## config.mk

```make
export PLATFORM = asap7
export DESIGN_NAME = inst_fetch_flat
export DESIGN_NICKNAME = d
export VERILOG_FILES = /design/src/rtl/inst_fetch_if.sv /design/src/rtl/inst_fetch.sv /design/src/flat_wrapper.sv
export SDC_FILE = /design/constraint.sdc
export NUM_CORES = 1
export LEC_CHECK = 0
export BUFFER_PORTS_ARGS = -buffer_cell BUFx4_ASAP7_75t_R
export CAP_MARGIN = 20
export CORE_ASPECT_RATIO = 0.6
export CORE_MARGIN = 2
export CORE_UTILIZATION = 61
export CORNER = WC
export CTS_CLUSTER_SIZE = 24
export DETAILED_ROUTE_END_ITERATION = 10
export PLACE_DENSITY = 0.95
export SKIP_CTS_REPAIR_TIMING = 1
export SYNTH_ARGS = -nofsm -noshare
export SYNTH_HDL_FRONTEND = slang
export SYNTH_SLANG_ARGS = --single-unit
```

## constraint.sdc

```tcl
# times in ps, capacitances in fF
create_clock -name clk -period 620 [get_ports clk]
set_input_delay 62 -clock clk [delete_from_list [all_inputs] [get_ports clk]]
set_output_delay 62 -clock clk [all_outputs]
set_load 1 [all_outputs]
```

## src/rtl/inst_fetch_if.sv

```systemverilog
// Instruction fetch bus bundle: the memory request/response channel and the
// fetch-to-decode channel. The fetch unit uses the master modport; the
// memory/decode side uses the slave modport.
interface inst_fetch_if;
  // Instruction memory channel
  logic        imem_req;
  logic [31:0] imem_addr;
  logic        imem_gnt;
  logic        imem_rvalid;
  logic [31:0] imem_rdata;
  // Decode channel
  logic        if_valid;
  logic        if_ready;
  logic [31:0] if_inst;
  logic [31:0] if_pc;
  logic        if_misalign;

  modport master (
    output imem_req, imem_addr,
    input  imem_gnt, imem_rvalid, imem_rdata,
    output if_valid, if_inst, if_pc, if_misalign,
    input  if_ready
  );

  modport slave (
    input  imem_req, imem_addr,
    output imem_gnt, imem_rvalid, imem_rdata,
    input  if_valid, if_inst, if_pc, if_misalign,
    output if_ready
  );
endinterface

```

## src/rtl/inst_fetch.sv

```systemverilog
// Instruction fetch unit: issues one outstanding instruction memory request at
// a time, buffers responses in a DEPTH-entry FIFO and presents the head entry
// to decode with a valid/ready handshake. A redirect kills the in-flight
// response and flushes the buffer.
// Optional feature macro: IFETCH_MISALIGN_CHECK_EN -- a misaligned pc is not
// fetched; a misaligned-fetch marker entry is queued instead and fetching
// stalls until the next redirect.
module inst_fetch #(
  parameter int DEPTH = 2
) (
  input  logic        clk,
  input  logic        global_rst,
  input  logic [31:0] pc,
  input  logic        redirect,
  output logic        pc_advance,
  inst_fetch_if.master bus
);

  localparam int PW = (DEPTH > 1) ? $clog2(DEPTH) : 1;
  localparam int CW = PW + 1;
  localparam logic [CW-1:0] DEPTH_C = CW'(DEPTH);

  typedef enum logic [1:0] {IDLE, REQ, WAIT, DROP} state_t;

  state_t        state_reg;
  logic          kill_reg;
  logic          req_reg;
  logic [31:0]   addr_reg;
  logic [31:0]   entry_pc_reg;
  logic [PW-1:0] wr_ptr_reg;
  logic [PW-1:0] rd_ptr_reg;
  logic [CW-1:0] count_reg;

  logic [31:0] inst_mem [DEPTH];
  logic [31:0] pc_mem   [DEPTH];

  logic          space;
  logic          pop;
  logic          push_fetch;
  logic          push;
  logic          idle_go;
  logic          mis_trap;
  logic [31:0]   push_inst;
  logic [31:0]   push_pc;
  logic [CW-1:0] count_next;

  assign space      = (count_reg < DEPTH_C);
  // A redirect flushes the buffer, so it overrides any pop or push.
  assign pop        = (count_reg != '0) && bus.if_ready && !redirect;
  assign push_fetch = (state_reg == WAIT) && bus.imem_rvalid && !redirect;

`ifdef IFETCH_MISALIGN_CHECK_EN
  logic stall_reg;
  logic mis_mem [DEPTH];

  assign idle_go  = (state_reg == IDLE) && !redirect && space && !stall_reg
                    && (pc[1:0] == 2'b00);
  assign mis_trap = (state_reg == IDLE) && !redirect && space && !stall_reg
                    && (pc[1:0] != 2'b00);

  // After a misaligned marker is queued, nothing is issued until a redirect.
  always_ff @(posedge clk or negedge global_rst) begin
    if (!global_rst)   stall_reg <= 1'b0;
    else if (redirect) stall_reg <= 1'b0;
    else if (mis_trap) stall_reg <= 1'b1;
  end
`else
  assign idle_go  = (state_reg == IDLE) && !redirect && space;
  assign mis_trap = 1'b0;
`endif

  assign push       = push_fetch || mis_trap;
  assign push_inst  = mis_trap ? 32'h0000_0000 : bus.imem_rdata;
  assign push_pc    = mis_trap ? pc : entry_pc_reg;
  assign count_next = count_reg + CW'(push) - CW'(pop);

  // The program counter steps in the cycle the memory accepts a live request.
  assign pc_advance = bus.imem_gnt && (state_reg == REQ) && !kill_reg && !redirect;

  // Fetch FSM: request issue, grant tracking and response kill handling.
  always_ff @(posedge clk or negedge global_rst) begin
    if (!global_rst) begin
      state_reg    <= IDLE;
      kill_reg     <= 1'b0;
      req_reg      <= 1'b0;
      addr_reg     <= '0;
      entry_pc_reg <= '0;
    end else begin
      case (state_reg)
        IDLE: begin
          if (idle_go) begin
            state_reg    <= REQ;
            req_reg      <= 1'b1;
            addr_reg     <= pc;
            entry_pc_reg <= pc;
            kill_reg     <= 1'b0;
          end
        end
        REQ: begin
          // The request is never withdrawn; a redirect only marks it dead.
          kill_reg <= kill_reg || redirect;
          if (bus.imem_gnt) begin
            req_reg   <= 1'b0;
            state_reg <= (kill_reg || redirect) ? DROP : WAIT;
          end
        end
        WAIT: begin
          if (redirect) begin
            state_reg <= DROP;
          end else if (bus.imem_rvalid) begin
            if (count_next < DEPTH_C) begin
              state_reg    <= REQ;
              req_reg      <= 1'b1;
              addr_reg     <= pc;
              entry_pc_reg <= pc;
            end else begin
              state_reg <= IDLE;
            end
          end
        end
        DROP: begin
          if (bus.imem_rvalid) begin
            state_reg <= IDLE;
            kill_reg  <= 1'b0;
          end
        end
        default: begin
          state_reg <= IDLE;
          req_reg   <= 1'b0;
          kill_reg  <= 1'b0;
        end
      endcase
    end
  end

  // Buffer pointers and occupancy; a redirect empties the buffer.
  always_ff @(posedge clk or negedge global_rst) begin
    if (!global_rst) begin
      wr_ptr_reg <= '0;
      rd_ptr_reg <= '0;
      count_reg  <= '0;
    end else if (redirect) begin
      wr_ptr_reg <= '0;
      rd_ptr_reg <= '0;
      count_reg  <= '0;
    end else begin
      if (push) wr_ptr_reg <= wr_ptr_reg + 1'b1;
      if (pop)  rd_ptr_reg <= rd_ptr_reg + 1'b1;
      count_reg <= count_next;
    end
  end

  // Per-entry storage; contents need no reset because if_valid gates them.
  for (genvar gi = 0; gi < DEPTH; gi++) begin : g_entry
    // Capture the pushed entry into the slot addressed by the write pointer.
    always_ff @(posedge clk) begin
      if (push && (wr_ptr_reg == PW'(gi))) begin
        inst_mem[gi] <= push_inst;
        pc_mem[gi]   <= push_pc;
`ifdef IFETCH_MISALIGN_CHECK_EN
        mis_mem[gi]  <= mis_trap;
`endif
      end
    end
  end

  assign bus.imem_req  = req_reg;
  assign bus.imem_addr = addr_reg;
  assign bus.if_valid  = (count_reg != '0);
  assign bus.if_inst   = inst_mem[rd_ptr_reg];
  assign bus.if_pc     = pc_mem[rd_ptr_reg];
`ifdef IFETCH_MISALIGN_CHECK_EN
  assign bus.if_misalign = (count_reg != '0) && mis_mem[rd_ptr_reg];
`else
  assign bus.if_misalign = 1'b0;
`endif

endmodule
```

## src/flat_wrapper.sv

```systemverilog
// flat-port wrapper written by rule: the top's interface ports become plain ports
module inst_fetch_flat 
#(
  parameter int DEPTH = 2
)
  (clk, global_rst, pc, redirect, pc_advance, bus_imem_req, bus_imem_addr, bus_imem_gnt, bus_imem_rvalid, bus_imem_rdata, bus_if_valid, bus_if_inst, bus_if_pc, bus_if_misalign, bus_if_ready);
  inst_fetch_if bus_i ();
  input  logic clk;
  input  logic global_rst;
  input  logic [31:0] pc;
  input  logic redirect;
  output logic pc_advance;
  output wire logic [$bits(bus_i.imem_req)-1:0] bus_imem_req;
  output wire logic [$bits(bus_i.imem_addr)-1:0] bus_imem_addr;
  input wire logic [$bits(bus_i.imem_gnt)-1:0] bus_imem_gnt;
  input wire logic [$bits(bus_i.imem_rvalid)-1:0] bus_imem_rvalid;
  input wire logic [$bits(bus_i.imem_rdata)-1:0] bus_imem_rdata;
  output wire logic [$bits(bus_i.if_valid)-1:0] bus_if_valid;
  output wire logic [$bits(bus_i.if_inst)-1:0] bus_if_inst;
  output wire logic [$bits(bus_i.if_pc)-1:0] bus_if_pc;
  output wire logic [$bits(bus_i.if_misalign)-1:0] bus_if_misalign;
  input wire logic [$bits(bus_i.if_ready)-1:0] bus_if_ready;
  assign bus_imem_req = bus_i.imem_req;
  assign bus_imem_addr = bus_i.imem_addr;
  assign bus_i.imem_gnt = bus_imem_gnt;
  assign bus_i.imem_rvalid = bus_imem_rvalid;
  assign bus_i.imem_rdata = bus_imem_rdata;
  assign bus_if_valid = bus_i.if_valid;
  assign bus_if_inst = bus_i.if_inst;
  assign bus_if_pc = bus_i.if_pc;
  assign bus_if_misalign = bus_i.if_misalign;
  assign bus_i.if_ready = bus_if_ready;
  inst_fetch #(.DEPTH(DEPTH)) u_core (.clk(clk), .global_rst(global_rst), .pc(pc), .redirect(redirect), .pc_advance(pc_advance), .bus(bus_i));
endmodule
```

==> results of run 1 <==
-- layout make-up --
type | instances | area (um^2)
Tie cell | 41 | 1.79
Sequential cell | 168 | 52.5
Clock inverter | 14 | 3.46
Timing Repair Buffer | 292 | 26.6
Fill cell | 760 | 35.0
Clock buffer | 18 | 3.81
Multi-Input combinational cell | 498 | 50.1
Inverter | 104 | 4.61
Tap cell | 76 | 2.22
-- synthesized netlist by cell type, types with 4 or more instances --
| cell type | count | area (um^2) |
|---|---|---|
| OA21x2 | 134 | 13.7 |
| AND2x2 | 5 | 0.437 |
| INVx1 | 102 | 4.46 |
| DFFHQNx1 | 128 | 37.3 |
| AOI211x1 | 32 | 5.60 |
| AOI21x1 | 33 | 3.85 |
| AO21x2 | 4 | 0.408 |
| BUFx6f | 8 | 1.17 |
| AO21x1 | 99 | 8.66 |
| BUFx3 | 20 | 1.75 |
| BUFx2 | 35 | 2.55 |
| NAND2x1 | 105 | 9.19 |
| NOR2x1 | 31 | 2.71 |
| OR3x1 | 4 | 0.350 |
| DFFASRHQNx1 | 40 | 15.2 |
| AND3x1 | 37 | 3.24 |
-- how the worst min path moves through the flow --
| stage | startpoint | end | slack [ps] | depth (start not counted) |
|---|---|---|---|---|
| after global routing | bus_imem_rdata[31] | u_core.inst_mem[0][31] | -1 | 3 |
| final | pc[9] | u_core.bus.imem_addr[9] | 4 | 4 |
| after CTS | global_rst | u_core.state_reg[0] | -36 | 1 |
| after floorplan | global_rst | u_core.bus.imem_addr[0] | 34 | 0 |
| after global placement | u_core.bus.imem_addr[14] | u_core.bus.imem_addr[14] | 83 | 1 |
| after detailed placement | u_core.bus.imem_addr[23] | u_core.bus.imem_addr[23] | 84 | 1 |
-- worst min-delay path, cell delays in order --
cell      delay, ps
BUFx2            23
BUFx4            37
AOI211x1         19
AOI21x1          15
-- placed cells by master, fill, tap and decap left out, drive strengths merged --
master | synthesis | layout
AND4 | 2 | 2
XOR2 | 1 | 1
TIELO | 1 | 1
AOI21 | 33 | 33
NAND2 | 106 | 106
OAI22 | 1 | 1
AND2 | 6 | 6
AOI211 | 32 | 32
OR3 | 4 | 4
OAI21 | 3 | 3
AO221 | 1 | 1
AND3 | 37 | 37
OR2 | 1 | 1
OA222 | 1 | 1
NOR2 | 31 | 31
INV | 104 | 109
DFFHQN | 128 | 128
TIEHI | 1 | 40
DFFASRHQN | 40 | 40
AO21 | 103 | 103
CKINVDC | 0 | 9
BUF | 66 | 310
XNOR2 | 2 | 2
OA21 | 134 | 134
-- metrics by stage --
stage          instance area (um^2)  power (mW)  setup slack, ps
6_report                        145        1.38             51.0
5_1_grt                         145        1.43             29.5
4_1_cts                         137        1.37             61.1
3_5_place_dp                    130        1.15              130
3_3_place_gp                    130        1.14              137
2_1_floorplan                   115       0.961              240
-- metal layers --
layer / vias up / part of all wire / GRT usage
M7: - / 0 / 0
M6: 0 / 0 / 0
M5: 0 / 0.044 / 0.0287
M4: 142 / 0.14 / 0.0430
M3: 696 / 0.48 / 0.181
M2: 4578 / 0.34 / 0.218
M1: 3270 / - / -
-- power by group through the flow --
| stage | registers, mW | logic [mW] | clock network [mW] |
|---|---|---|---|
| floorplan | 0.547 | 0.414 | 0 |
| global placement | 0.557 | 0.580 | 0 |
| detailed placement | 0.560 | 0.588 | 0 |
| CTS | 0.552 | 0.592 | 0.231 |
| global route | 0.559 | 0.631 | 0.240 |
| finish | 0.553 | 0.600 | 0.231 |
-- kinds of logic after synthesis --
| group | share of synthesized area |
|---|---|
| xor+xnor | 0.00437 |
| buf+inv | 0.0955 |
| simple gates | 0.146 |
| compound gates | 0.291 |
| flops | 0.463 |
| other cells | 0.000771 |
==> impl_metrics.csv, run 1 <==
group,metric,value,unit
power,p_seq_frac,0.399,
cts,clk_latency,126,ps
die,die_y,14.6,um
detailed_routing,wl_m3,1.30,mm
synth,ys.flop_type,"DFFHQNx1",
sta,clock_skew,8.75,ps
cts,clk_pin_slew_worst_paths,29,ps
synth,ys_seq_area_frac,0.463,
power,p_sw,444,uW
place,dpl.hpwl,1.82,mm
sta,fin_tns_setup,0,ps
setup_path,worst_setup_path_end_kind,"output pin",
power,switching_share,0.321,
setup_path,crit_type,"flip-flop to output pin",
job,cap_violations,0,
power,power_frac_clock,0.167,
setup_path,cp-startpoint,"u_core.rd_ptr_reg",
setup_path,slowest_stage,"DFFASRHQNx1",
synth,synth_cell_types,32,
sta,max_freq,1760,MHz
setup_path,cp_cell_sequence,"BUFx2, NAND2x1, OA21x2, BUFx4",
synth,syn-mean-instance-area,0.135,um^2
sta,tightestPinTransition,237,ps
setup_path,crit_cells,4,
cts,cts-htree-levels,4,
cts,cts_inserted_buffers,17,
synth,ys_ff_latch,168,
synth,netlist_area,113,um^2
setup_path,crit_buf_inv,2,
global_routing,track_usage,0.0959,
synth,ys_warn_count,1,
die,initial_core_util,0.630,
setup_path,endpoint,"bus_if_inst[13]",
synth,synthArstFlopShare,0.238,
worst_hold_path,min_path_type,"input port to flip-flop",
synth,synthCells,838,
setup_path,regToRegEndpoint,"u_core.pc_mem[1][31]",
cts,cts.path.max_buffers,2,
die,design.core.area,180,um^2
detailed_routing,drt_iter0_drc,196,
place,port_buffers,168,
detailed_routing,final_antenna_net_count,0,
power,p_int,939,uW
cts,cts_tree,"done",
sta,worst_slew_margin_rel,0.259,
global_routing,overflow,0,
global_routing,grt_start_max_net_pins,66,
setup_path,cp.arrival,507,ps
detailed_routing,via_per_inst,7.17,
detailed_routing,m4WireLength,373,um
cells_and_area,drive_gt1_frac,0.422,
setup_path,worstReg2RegStart,"u_core.state_reg[1]",
cts,cts_root_buffer,"BUFx4",
detailed_routing,route.detailed.drc,0,
power,p_per_area,9540,mW/mm^2
power,ir_drop,3.63,mV
die,dieArea,315,um^2
cts,cts_sinks,168,
sta,hold_viol,0,
setup_path,cp.required,558,ps
global_routing,grt_pass1_vias,7486,
die,rows,38,
place,place_inst,1074,
sta,finalMaxSlewViolations,0,
run_status,outcome,"finished, final reports clean",
setup_path,rrSetupSlack,108,ps
power,p_leak,1670,nW
cells_and_area,n_antenna_cell,0,
setup_path,startpoint_type,"flip-flop",
detailed_routing,wirelength_m2,933,um
place,gp_congestion,0.563,
sta,setup_violations,0,
detailed_routing,wire_per_inst,2.25,um
setup_path,slowest_delay,157,ps
sta,fin_crit,569,ps
setup_path,r2r_cells,5,
global_routing,grt_pass1_wl,3.90,mm
power,power_frac_comb,0.434,
setup_path,crit_family,"flip-flops",
cells_and_area,area_delta_synth_final,27.9,%
sta,rsz0062_at_grt,"false",
sta,finalCritPeriodShare,0.918,
die,pin_count,170,
detailed_routing,totalWireLength,2.73,mm
sta,fin_hold_ws,4.50,ps
cells_and_area,final_cells,1211,
die,dieWidth,21.6,um
detailed_routing,via_count,8686,
cells_and_area,nNetsFinal,1192,
cells_and_area,utilization,0.806,
detailed_routing,dr.pass1.iters,4,
setup_path,crit_fanout,20,
No activity file was read; power rests on OpenSTA's default activity.
==> inputs of run 2 (changes only) <==
CORE_UTILIZATION = 62   (was 61)
CTS_BUF_LIST = BUFx4_ASAP7_75t_R BUFx8_ASAP7_75t_R   (was unset)
==> impl_metrics.csv, run 2 (same netlist as run 1, synthesis figures left out) <==
group,metric,value,unit
sta,setup_violations,0,
sta,fin_crit,559,ps
global_routing,track_usage,0.0944,
power,p_per_area,9450,mW/mm^2
power,p_seq_frac,0.415,
cts,cts_root_buffer,"BUFx4",
global_routing,grt_pass1_vias,7341,
detailed_routing,via_count,8385,
detailed_routing,wire_per_inst,2.17,um
cells_and_area,nNetsFinal,1158,
place,dpl.hpwl,1.80,mm
detailed_routing,wirelength_m2,893,um
cells_and_area,area_delta_synth_final,23.9,%
global_routing,grt_start_max_net_pins,66,
job,cap_violations,0,
global_routing,grt_pass1_wl,3.80,mm
sta,clock_skew,9.40,ps
place,port_buffers,168,
die,pin_count,170,
cells_and_area,drive_gt1_frac,0.404,
setup_path,worst_setup_path_end_kind,"output pin",
cts,cts_sinks,168,
setup_path,startpoint_type,"flip-flop",
detailed_routing,drt_iter0_drc,257,
run_status,outcome,"finished, final reports clean",
sta,tightestPinTransition,262,ps
global_routing,overflow,0,
cts,cts_inserted_buffers,17,
power,p_int,904,uW
detailed_routing,dr.pass1.iters,4,
detailed_routing,m4WireLength,375,um
detailed_routing,via_per_inst,7.12,
cells_and_area,final_common_cell,"BUFx4",
cells_and_area,n_antenna_cell,0,
cts,cts.path.max_buffers,2,
setup_path,crit_type,"flip-flop to output pin",
sta,fin_tns_setup,0,ps
cells_and_area,layout_common_cells,"170 x BUFx4, 134 x OA21x2, 128 x DFFHQNx1",
die,dieArea,311,um^2
die,dieWidth,21.5,um
worst_hold_path,min_path_type,"input port to flip-flop",
sta,hold_viol,0,
sta,max_freq,1790,MHz
setup_path,cp.required,558,ps
sta,finalCritPeriodShare,0.901,
power,p_leak,1600,nW
cts,cts-htree-levels,4,
detailed_routing,route.detailed.drc,0,
die,rows,38,
sta,fin_hold_ws,7.84,ps
setup_path,crit_fanout,14,
die,design.core.area,178,um^2
die,initial_core_util,0.636,
sta,worst_slew_margin_rel,0.181,
sta,rsz0062_at_grt,"false",
power,switching_share,0.318,
power,ir_drop,3.56,mV
cts,clk_pin_slew_worst_paths,29,ps
detailed_routing,totalWireLength,2.56,mm
cts,clk_latency,118,ps
sta,finalMaxSlewViolations,0,
place,gp_congestion,0.540,
detailed_routing,wl_m3,1.18,mm
power,p_sw,423,uW
cells_and_area,nFillCells,803,
cts,cts_tree,"done",
detailed_routing,final_antenna_net_count,0,
setup_path,cp.arrival,497,ps
power,power_frac_comb,0.446,
power,power_frac_clock,0.140,
die,die_y,14.5,um
[run 2: final timing paths]
check / cells past startpoint / slack, ps / start / end
worst min register to register: 1 / 83 / u_core.bus.imem_addr[4] / u_core.bus.imem_addr[4]
worst min-delay path: 4 / 8 / pc[24] / u_core.bus.imem_addr[24]
worst max register to register: 5 / 102 / u_core.state_reg[1] / u_core.pc_mem[1][9]
max in group asynchronous: 5 / 460 / global_rst / u_core.bus.imem_addr[12]
worst max-delay path: 4 / 61 / u_core.rd_ptr_reg / bus_if_inst[29]
min in group asynchronous: 4 / 21 / global_rst / u_core.bus.imem_addr[30]
[run 2: layer usage]
| layer | vias to the layer above | share of wire | GRT usage |
|---|---|---|---|
| M7 | - | 0 | 0 |
| M6 | 0 | 0 | 0 |
| M5 | 0 | 0.042 | 0.0298 |
| M2 | 4443 | 0.35 | 0.219 |
| M3 | 624 | 0.46 | 0.171 |
| M4 | 116 | 0.15 | 0.0464 |
| M1 | 3202 | - | - |
[run 2: through the flow]
step | setup WS (ps) | power [mW] | utilization | instances | cell area (um^2)
floorplan | 240 | 0.961 | - | 877 | 115
global placement | 126 | 1.13 | 0.728 | 1073 | 130
detailed placement | 118 | 1.15 | 0.728 | 1073 | 130
CTS | 67.3 | 1.33 | 0.759 | 1105 | 135
global route | 40.0 | 1.38 | 0.788 | 1177 | 141
finish | 61.2 | 1.33 | 0.788 | 1177 | 141
[run 2: worst max-delay path: stages (launching register included)]
cell and delay (ps):
DFFASRHQNx1 168, BUFx2 95, NAND2x1 38, OA21x2 38, BUFx4 35
[run 2: power by group through the flow]
stage	sequential [mW]	clock, mW	combinational (mW)
6_report	0.551	0.186	0.592
5_1_grt	0.557	0.194	0.624
4_1_cts	0.551	0.186	0.589
3_5_place_dp	0.560	0	0.586
3_3_place_gp	0.557	0	0.578
2_1_floorplan	0.547	0	0.414
[run 2: layout make-up]
cell class | count | area [um^2] | area share
well taps | 76 | 2.22 | 0.0158
clock buffers | 18 | 3.00 | 0.0214
flip-flops and latches | 168 | 52.5 | 0.373
inverters | 104 | 4.61 | 0.0328
repair buffers | 258 | 23.9 | 0.170
tie cells | 41 | 1.79 | 0.0128
multi-input cells | 498 | 50.1 | 0.356
clock inverters | 14 | 2.46 | 0.0175
